==> config.mk <==
export PLATFORM = asap7
export DESIGN_NAME = regbank_seq_ctrl
export DESIGN_NICKNAME = d
export VERILOG_FILES = /design/src/rtl/regbank_seq_ctrl.sv
export SDC_FILE = /design/constraint.sdc
export NUM_CORES = 1
export LEC_CHECK = 0
export BUFFER_PORTS_ARGS = -buffer_cell BUFx2_ASAP7_75t_R
export CAP_MARGIN = 20
export CELL_PAD_IN_SITES_DETAIL_PLACEMENT = 0
export CELL_PAD_IN_SITES_GLOBAL_PLACEMENT = 1
export CORE_ASPECT_RATIO = 0.75
export CORE_UTILIZATION = 35
export CORNER = BC
export CTS_CLUSTER_DIAMETER = 20
export DETAILED_ROUTE_END_ITERATION = 10
export PLACE_DENSITY = 0.77
export SYNTH_ARGS = -nofsm -noshare
export SYNTH_HDL_FRONTEND = slang
export SYNTH_SLANG_ARGS = --single-unit
==> constraint.sdc <==
# times in ps, capacitances in fF
create_clock -name i_clk -period 220 [get_ports i_clk]
set_input_delay 11 -clock i_clk [delete_from_list [all_inputs] [get_ports i_clk]]
set_output_delay 11 -clock i_clk [all_outputs]
set_load 2 [all_outputs]
==> src/rtl/regbank_seq_ctrl.sv <==
// Fetch/decode/execute/write-back sequencer for the 16x8 register bank and ALU.
// Optional retired-instruction counter is enabled by defining REGBANK_SEQ_RETIRE_CNT_EN.
module regbank_seq_ctrl #(
    parameter int unsigned EXEC_CYCLES = 1,
    parameter int unsigned PC_W        = 8
) (
    input  logic            i_clk,
    input  logic            i_reset,
    input  logic            i_start,
    output logic            o_imem_req,
    output logic [PC_W-1:0] o_pc,
    input  logic            i_imem_ack,
    input  logic [15:0]     i_instr,
    output logic [3:0]      o_read_reg1,
    output logic [3:0]      o_read_reg2,
    output logic [3:0]      o_alu_op,
    output logic            o_write_en,
    output logic [3:0]      o_write_reg,
    output logic            o_busy,
    output logic            o_halted
`ifdef REGBANK_SEQ_RETIRE_CNT_EN
    ,
    output logic [15:0]     o_retired
`endif
);

    typedef enum logic [2:0] {
        StIdle,
        StFetch,
        StDecode,
        StExec,
        StWb,
        StHalt
    } state_e;

    localparam logic [3:0] OpNop  = 4'h0;
    localparam logic [3:0] OpJmp  = 4'hE;
    localparam logic [3:0] OpHalt = 4'hF;

    state_e          state_q, state_d;
    logic [PC_W-1:0] pc_q, pc_d;
    logic [15:0]     ir_q, ir_d;
    logic [3:0]      cnt_q, cnt_d;

    logic [3:0] opcode;
    assign opcode = ir_q[15:12];

    always_ff @(posedge i_clk or negedge i_reset) begin
        if (!i_reset) begin
            state_q <= StIdle;
            pc_q    <= '0;
            ir_q    <= '0;
            cnt_q   <= '0;
        end else begin
            state_q <= state_d;
            pc_q    <= pc_d;
            ir_q    <= ir_d;
            cnt_q   <= cnt_d;
        end
    end

    always_comb begin
        state_d = state_q;
        pc_d    = pc_q;
        ir_d    = ir_q;
        cnt_d   = cnt_q;
        unique case (state_q)
            StIdle: begin
                if (i_start) state_d = StFetch;
            end
            StFetch: begin
                if (i_imem_ack) begin
                    ir_d    = i_instr;
                    state_d = StDecode;
                end
            end
            StDecode: begin
                case (opcode)
                    OpHalt: state_d = StHalt;
                    OpJmp: begin
                        pc_d    = PC_W'(ir_q[7:0]);
                        state_d = StFetch;
                    end
                    OpNop: begin
                        pc_d    = pc_q + PC_W'(1);
                        state_d = StFetch;
                    end
                    default: begin
                        // Counter reaching zero marks the last EXEC cycle.
                        cnt_d   = 4'(EXEC_CYCLES - 1);
                        state_d = StExec;
                    end
                endcase
            end
            StExec: begin
                if (cnt_q == 4'd0) state_d = StWb;
                else               cnt_d   = cnt_q - 4'd1;
            end
            StWb: begin
                pc_d    = pc_q + PC_W'(1);
                state_d = StFetch;
            end
            StHalt: begin
                if (i_start) begin
                    pc_d    = '0;
                    state_d = StFetch;
                end
            end
            default: state_d = StIdle;
        endcase
    end

    // Outputs decode from registered state only.
    always_comb begin
        o_imem_req  = (state_q == StFetch);
        o_pc        = pc_q;
        o_read_reg1 = 4'd0;
        o_read_reg2 = 4'd0;
        o_alu_op    = 4'd0;
        o_write_en  = 1'b0;
        o_write_reg = 4'd0;
        o_busy      = (state_q != StIdle) && (state_q != StHalt);
        o_halted    = (state_q == StHalt);
        if ((state_q == StDecode) || (state_q == StExec)) begin
            o_read_reg1 = ir_q[7:4];
            o_read_reg2 = ir_q[3:0];
        end
        if (state_q == StExec) o_alu_op = opcode;
        if (state_q == StWb) begin
            o_write_reg = ir_q[11:8];
            o_write_en  = (ir_q[11:8] != 4'd0);
        end
    end

`ifdef REGBANK_SEQ_RETIRE_CNT_EN
    logic [15:0] retired_q, retired_d;
    logic        retire;

    assign retire = (state_q == StWb) ||
                    ((state_q == StDecode) && ((opcode == OpNop) || (opcode == OpJmp)));

    always_comb begin
        retired_d = retired_q;
        if ((state_q == StHalt) && i_start) retired_d = 16'd0;
        else if (retire)                    retired_d = retired_q + 16'd1;
    end

    always_ff @(posedge i_clk or negedge i_reset) begin
        if (!i_reset) retired_q <= 16'd0;
        else          retired_q <= retired_d;
    end

    assign o_retired = retired_q;
`endif

endmodule

==> results of run 1 <==
-- registers in the layout, summed over array words and instances (netlist names) --
signal and cells:
cnt_q 4, ir_q 16, o_pc 8, state_q 3
-- cell type report --
| type | count | area [sq um] |
|---|---|---|
| Clock buffer | 6 | 0.598 |
| Clock inverter | 2 | 0.175 |
| Fill cell | 444 | 40.9 |
| Inverter | 27 | 1.31 |
| Multi-Input combinational cell | 130 | 13.1 |
| Sequential cell | 31 | 11.8 |
| Tap cell | 56 | 1.63 |
| Tie cell | 31 | 1.36 |
| Timing Repair Buffer | 86 | 6.33 |
-- power by group through the flow --
stage	logic (mW)	registers [mW]	clock network, mW
2_1_floorplan	0.725	0.453	0
3_3_place_gp	0.802	0.482	0
3_5_place_dp	0.807	0.482	0
4_1_cts	0.822	0.476	0.154
5_1_grt	0.856	0.486	0.158
6_report	0.819	0.475	0.151
-- metal layers --
metal / vias to the layer above / wire length (um) / GRT usage, %
M2: 1215 / 238 / 14.1
M5: 0 / 26 / 2.36
M7: - / 0 / 0
M1: 873 / - / -
M6: 0 / 0 / 0
M4: 31 / 45 / 2.29
M3: 129 / 266 / 11.6
-- cells in the mapped netlist, drive strengths merged (3+ instances only) --
library cell,n
AO21,32
DFFASRHQN,31
NOR2,30
INV,27
BUF,12
AND3,10
AO22,8
AO32,7
OR3,7
AOI21,6
AND2,4
NAND2,4
OA21,4
AND4,3
OR2,3
OR4,3
-- timing repair --
item,CTS,global route
setup endpoints to repair,0,0
hold buffers,35,0
endpoints found under the hold margin,47,0
-- path summary, 6_finish.rpt --
path,slack [ps],endpoint,depth (start not counted),from
max in group asynchronous,167,state_q[2],4,i_reset
max reg2reg,21,ir_q[9],5,state_q[1]
min reg2reg,40,cnt_q[3],1,cnt_q[3]
min,0.7,cnt_q[2],3,i_reset
min in group i_clk,3,state_q[0],4,i_imem_ack
max,13,o_alu_op[3],4,state_q[1]
-- critical path, delay by kind of cell, from the launching register on --
family	cells	cell delay, ps
buf+inv	2	42
flops	1	63
simple gates	2	51
-- per-stage QoR --
step           hold WS, ps  instances  total power [mW]
4_1_cts              0.263        369              1.45
5_1_grt               1.53        369              1.50
3_5_place_dp          26.4        326              1.29
6_report             0.685        369              1.44
2_1_floorplan        -5.90        231              1.18
3_3_place_gp          26.4        326              1.28
-- kinds of logic (layout without fill, tap and decap cells) --
| family | after synthesis | in the layout | share of synthesized area (%) |
|---|---|---|---|
| AND/OR/NAND/NOR | 68 | 68 | 23.3 |
| AO/OA/AOI/OAI | 61 | 61 | 23.6 |
| buffers and inverters | 39 | 121 | 9.74 |
| flip-flops | 31 | 31 | 42.7 |
| other | 1 | 31 | 0.159 |
| XOR/XNOR | 1 | 1 | 0.582 |
==> impl_metrics.toml, run 1 <==
[placed_design]
numPortBuffers = 47
place_ws_ps = 26.9
gp_congestion = 0.538
hpwlAfterDp_um = 425
place_area_sq_um = 32.9

[detailed_routing]
first_iter_violations = 55
ant_nets = 0
drc = 0
avgViaCountPerCell = 6.09
num_vias = 2248
drt_wl_total_um = 577
dr.pass1.iters = 2
wl_per_cell_um = 1.56

[clock_tree]
clockBufferDepth = 2
post_cts_resized = 0
cts_buffers = 5
tritoncts = "done"
cts_setup_buffers = 0
clock-sinks = 31
clk_latency_ps = 38
root_buffer = "BUFx2"
htree_num_levels = 2
clk_pin_slew_ps = 24

[sta]
tightest_slew_ps = 65.1
fin_crit_sh_pct = 93.9
period_minus_slack_ps = 207
drv_slew = 0
clock_skew_ps = 3.20
fmax_ghz = 4.84
final_hold_viol_count = 0
rsz0062_at_grt = "no"
tns_ps = 0
finalSetupViolCount = 0
timing.final.ws_setup_ps = 13.4
maxSlewHeadroom_pct = 79.7

[synthesis]
synth_top_cell_by_area = "DFFASRHQNx1"
synth_top_area_share_pct = 42.7
synthArstFlopShare_pct = 100
synth_warnings = 1
ys_types = 32
netlist_area_sq_um = 27.5
avgSynthCellArea_sq_um = 0.137
synth_ff_type = "DFFASRHQNx1"
syn_inst = 201
netlist_top_cells_area = "DFFASRHQNx1 (43%), NOR2x1 (9.5%), AO21x1 (5.7%), AO21x2 (5.2%), INVx1 (3.8%)"
yosysSeqAreaShare_pct = 42.7
synth-seq-cells = 31

[global_route]
grt_use_total_pct = 6.21
grt_pass1_wl_um = 931
grt_max_degree = 33
grt_pass1_vias = 2131
overflow = 0

[critical_path]
cp-end-kind = "output pin"
crit_arrival_ps = 196
cp_slowest_stage_delay_ps = 63
critical_path.cell_chain = "BUFx3, OR3x1, NOR2x1, BUFx2"
crit_fanout = 7
crit_path_top_delay_cell = "DFFASRHQNx1"
crit_required_ps = 209
start_kind = "flop"
worstSetupPathType = "reg -> out"

[job]
maxCapViolations = 0

[layout]
most-common-layout-cells = "BUFx2 (87), DFFASRHQNx1 (31), TIEHIx1 (31)"
drive_gt1_share_pct = 41.2
nets = 332
final_util_pct = 46.9
mostFrequentLayoutCell = "BUFx2"
synthToLayoutAreaGrowth_pct = 31.5
stdcell_area_sq_um = 36.2
antenna_cells = 0

[power_and_ir_drop]
clockPowerShare_pct = 10.4
p_sw_mw = 0.621
switching_share_pct = 43.0
leakage_nw = 16.8
ir_worst_vdd_mv = 10.1
p_per_area_mw_per_mm2 = 39900
p_int_mw = 0.823
seqPwrFrac_pct = 32.9
comb_power_share_pct = 56.7

[floorplan]
rows = 28
start_util_pct = 35.7
dieArea_sq_um = 119
core_sq_um = 77.2
io_pins = 48
die_x_um = 12.2
fp.dieH_um = 9.68

[hold_path]
hp-class = "in -> async"

[outcome]
outcome = "finished, final reports clean"
(Power assumes the default switching activity.)
==> inputs of run 2 (changes only) <==
- HOLD_SLACK_MARGIN: default -> 3.0
==> run 2 against run 1 <==
Routed wire length decreased by 0.35%. Sequential share of layout area unchanged. Via count hardly changed. Critical path depth unchanged. First-iteration DRC count shrank 38%. Clock power about the same. Global-route usage did not move. Count of clock-buffer cells in the layout is the same. Hold slack gained 6.2 ps. Die area stayed put.
==> impl_metrics.toml, run 2 (synthesized netlist as in run 1, its figures left out) <==
[outcome]
outcome = "finished, final reports clean"

[sta]
tightest_slew_ps = 100
finalSetupViolCount = 0
fmax_ghz = 4.85
drv_slew = 0
clock_skew_ps = 3.25
tns_ps = 0
final_hold_viol_count = 0
fin_crit_sh_pct = 93.7
maxSlewHeadroom_pct = 68.7
rsz0062_at_grt = "no"
whs_ps = 6.93
period_minus_slack_ps = 206

[hold_path]
hp-class = "in -> reg"
holdCritStartpoint = "i_instr[1]"
min_to = "ir_q[1]"
worstHoldPathCells = 4

[detailed_routing]
drt_wl_total_um = 575
dr.pass1.iters = 3
dr_wl_m3_um = 263
ant_nets = 0
wl_per_cell_um = 1.56
dr_wl_m4_um = 44
first_iter_violations = 34
drt-m2-wl_um = 240
drc = 0
avgViaCountPerCell = 6.10
num_vias = 2250

[critical_path]
worstSetupPathType = "reg -> out"
crit_required_ps = 209
crit_arrival_ps = 195
crit_fanout = 7
cp-end-kind = "output pin"
r2r_slack_ps = 21
r2r_cells = 5
timing.rr.start = "state_q[1]"
r2r-end = "ir_q[9]"
start_kind = "flop"

[placed_design]
hpwlAfterDp_um = 425
numPortBuffers = 47
gp_congestion = 0.538

[clock_tree]
cts_buffers = 5
clock-sinks = 31
cts_setup_buffers = 0
clockBufferDepth = 2
post_cts_resized = 0
clk_pin_slew_ps = 24
clk_latency_ps = 38
cts_hold_buf = 35
htree_num_levels = 2
tritoncts = "done"
root_buffer = "BUFx2"

[global_route]
grtUsagem4_pct = 2.29
grt_use_m2_pct = 14.1
busiest_layer = "M2"
grt_pass1_vias = 2122
grt_use_total_pct = 6.21
overflow = 0
grt_max_degree = 33
m3_usage_pct = 11.6
grt_pass1_wl_um = 931

[layout]
regMostFlops = "ir_q"
drive_gt1_share_pct = 41.2
synthToLayoutAreaGrowth_pct = 31.5
most-common-layout-cells = "BUFx2 (87), DFFASRHQNx1 (31), TIEHIx1 (31)"
antenna_cells = 0
mostFrequentLayoutCell = "BUFx2"
largest_register_ffs = 16
nets = 332

[floorplan]
dieArea_sq_um = 119
start_util_pct = 35.7
io_pins = 48
fp.dieH_um = 9.68
core_sq_um = 77.2
rows = 28
die_x_um = 12.2

[power_and_ir_drop]
ir_worst_vdd_mv = 10.1
leakage_nw = 16.8
p_per_area_mw_per_mm2 = 39900
total_power_mw = 1.44

[job]
maxCapViolations = 0
## run 2: cell counts in the layout (fill, tap and decap cells not counted)
Identical to the previous run, type by type.
## run 2: area by class of cell
class                   count  area, sq um
fillers                   438         40.9
well taps                  56         1.63
clock inverters             2        0.175
multi-input cells         130         13.1
inverters                  27         1.31
tie cells                  31         1.36
flip-flops and latches     31         11.8
repair buffers             86         6.33
clock buffers               6        0.598
## run 2: worst max-delay path by stage
stage          startpoint     endpoint  slack [ps]  cells past startpoint
2_1_floorplan    ir_q[15]      o_pc[4]          35                      6
3_3_place_gp     ir_q[14]      o_pc[0]          27                      5
3_5_place_dp   state_q[1]     ir_q[14]          27                      5
4_1_cts        state_q[1]  o_alu_op[0]          11                      4
5_1_grt        state_q[1]  o_alu_op[3]           6                      4
6_report       state_q[1]  o_alu_op[3]          14                      4
## run 2: worst max-delay path, cell delays in order, from the launching register on
cell and delay (ps):
DFFASRHQNx1 63, BUFx3 25, OR3x1 39, NOR2x1 12
BUFx2 17
## run 2: power breakdown
part	total, mW	switching [mW]	leakage, nW	internal [mW]
clock	0.150	0.0830	0.576	0.0671
sequential	0.475	0.122	3.54	0.353
combinational	0.819	0.416	12.7	0.403
## run 2: through the flow
stage / setup slack, ps / instances / utilization, % / instance area [sq um]
global placement: 27.2 / 326 / 42.6 / 32.9
finish: 13.8 / 369 / 46.9 / 36.2
floorplan: 35.1 / 231 / - / 28.9
global route: 6.04 / 369 / 46.9 / 36.2
CTS: 11.4 / 369 / 46.9 / 36.2
detailed placement: 26.9 / 326 / 42.6 / 32.9
## run 2: per-layer routing
layer	vias up	share of wire [%]
M7	-	0
M6	0	0
M5	0	4.7
M4	31	7.7
M3	117	46
M2	1229	42
M1	873	-
==> inputs of run 3 (changes only) <==
- CORE_MARGIN: default -> 1
- clock period: 220 -> 250 ps (I/O delays scaled with it)
==> run 3 against run 2 <==
Total power is 13% lower. Routed wire length increased by 0.87%. Final cell count down 0.81%. Clock skew increased by 0.69 ps. Combinational power fell by 16%. Final area shrank 0.72%. Sequential share of layout area up 0.24 points. Die area unchanged. Count of clock-buffer cells in the layout did not move. Critical endpoint is now o_write_reg[1]. Highest routed layer unchanged.
==> impl_metrics.toml, run 3 (synthesized netlist as in run 1, its figures left out) <==
[outcome]
outcome = "finished, final reports clean"

[floorplan]
fp.dieH_um = 9.68
core_sq_um = 77.2
rows = 28
start_util_pct = 35.7
die_x_um = 12.2
io_pins = 48
dieArea_sq_um = 119

[clock_tree]
tritoncts = "done"
htree_num_levels = 2
clock-sinks = 31
clk_pin_slew_ps = 26
cts_setup_buffers = 0
root_buffer = "BUFx2"
cts_buffers = 5
clockBufferDepth = 2
clk_latency_ps = 39

[detailed_routing]
drt_wl_total_um = 580
first_iter_violations = 48
dr.pass1.iters = 2
drc = 0
avgViaCountPerCell = 6.13
wl_per_cell_um = 1.58
ant_nets = 0
num_vias = 2244

[layout]
largest_register_ffs = 16
layoutNonFillerInstCount = 366
most-common-layout-cells = "BUFx2 (87), DFFASRHQNx1 (31), TIEHIx1 (31)"
fillerInstances = 436
antenna_cells = 0
mostFrequentLayoutCell = "BUFx2"
synthToLayoutAreaGrowth_pct = 30.5
nets = 329
drive_gt1_share_pct = 40.6
regMostFlops = "ir_q"

[global_route]
overflow = 0
grt_max_degree = 33
grt_use_total_pct = 6.22
grt_pass1_vias = 2093
grt_pass1_wl_um = 935

[sta]
tns_ps = 0
final_hold_viol_count = 0
maxSlewHeadroom_pct = 68.4
finalSetupViolCount = 0
period_minus_slack_ps = 218
rsz0062_at_grt = "no"
fmax_ghz = 4.58
tightest_slew_ps = 101
clock_skew_ps = 3.95
fin_crit_sh_pct = 87.4
drv_slew = 0

[critical_path]
crit_fanout = 14
cp-end-kind = "output pin"
start_kind = "flop"
crit_arrival_ps = 206
cp_slowest_stage_delay_ps = 71
critical_path.cell_chain = "INVx4, OR3x1, NOR2x1, BUFx2"
crit_path_top_delay_cell = "DFFASRHQNx1"
crit_required_ps = 238
worstSetupPathType = "reg -> out"

[power_and_ir_drop]
switching_share_pct = 43.3
comb_power_share_pct = 54.7
p_sw_mw = 0.547
ir_worst_vdd_mv = 12.2
p_int_mw = 0.715
p_per_area_mw_per_mm2 = 35100
leakage_nw = 16.6
seqPwrFrac_pct = 34.6
clockPowerShare_pct = 10.7

[placed_design]
hpwlAfterDp_um = 425
numPortBuffers = 47
gp_congestion = 0.542
dp_cells = 323

[job]
maxCapViolations = 0

[hold_path]
hp-class = "in -> reg"
==> run 3: power groups by stage <==
stage | clock network, mW | logic [mW] | registers [mW]
6_report | 0.135 | 0.690 | 0.437
5_1_grt | 0.141 | 0.723 | 0.445
4_1_cts | 0.136 | 0.691 | 0.436
3_5_place_dp | 0 | 0.678 | 0.442
3_3_place_gp | 0 | 0.675 | 0.441
2_1_floorplan | 0 | 0.638 | 0.399
==> run 3: cell type report <==
type	instances	area, sq um	area share, %
clock buffers	6	0.598	1.66
inverters	27	1.31	3.65
tie cells	31	1.36	3.77
clock inverters	2	0.175	0.487
multi-input cells	130	13.1	36.3
well taps	56	1.63	4.54
flip-flops and latches	31	11.8	32.7
repair buffers	83	6.07	16.9
==> run 3: path summary, 6_finish.rpt <==
check                      slack [ps]             end  cells after the start         from
max in group asynchronous         218         o_pc[7]                      3      i_reset
min in group asynchronous          10        cnt_q[3]                      3      i_reset
setup / recovery                   32  o_write_reg[1]                      4   state_q[1]
setup reg to reg                   38        ir_q[14]                      5   state_q[1]
hold reg to reg                    41        cnt_q[3]                      1     cnt_q[3]
hold / removal                      9        ir_q[11]                      4  i_instr[11]
==> run 3: layer usage <==
| layer | wire length [um] | track usage [%] |
|---|---|---|
| M3 | 265 | 11.8 |
| M5 | 25 | 2.28 |
| M7 | 0 | 0 |
| M2 | 239 | 13.9 |
| M4 | 48 | 2.39 |
| M6 | 0 | 0 |
==> run 3: worst max-delay path, delay by kind of cell, from the launching register on <==
kind	cells	cell delay [ps]
buf+inv	2	38
flops	1	71
simple gates	2	55
==> run 3: repair_timing <==
item                                   CTS  global route
hold buffers                            34             1
endpoints found under the hold margin   47             1
gates resized for setup                  0             0
==> run 3: per-stage QoR <==
stage / total power [mW] / cell area, sq um / setup WS [ps] / util [%] / hold slack [ps]
3_5_place_dp: 1.12 / 32.6 / 47.1 / 42.3 / 28.7
4_1_cts: 1.26 / 35.9 / 31.7 / 46.5 / 3.15
3_3_place_gp: 1.12 / 32.6 / 49.4 / 42.3 / 28.6
6_report: 1.26 / 36.0 / 31.5 / 46.6 / 8.58
5_1_grt: 1.31 / 36.0 / 25.9 / 46.6 / 7.20
2_1_floorplan: 1.04 / 28.9 / 65.1 / - / -4.40
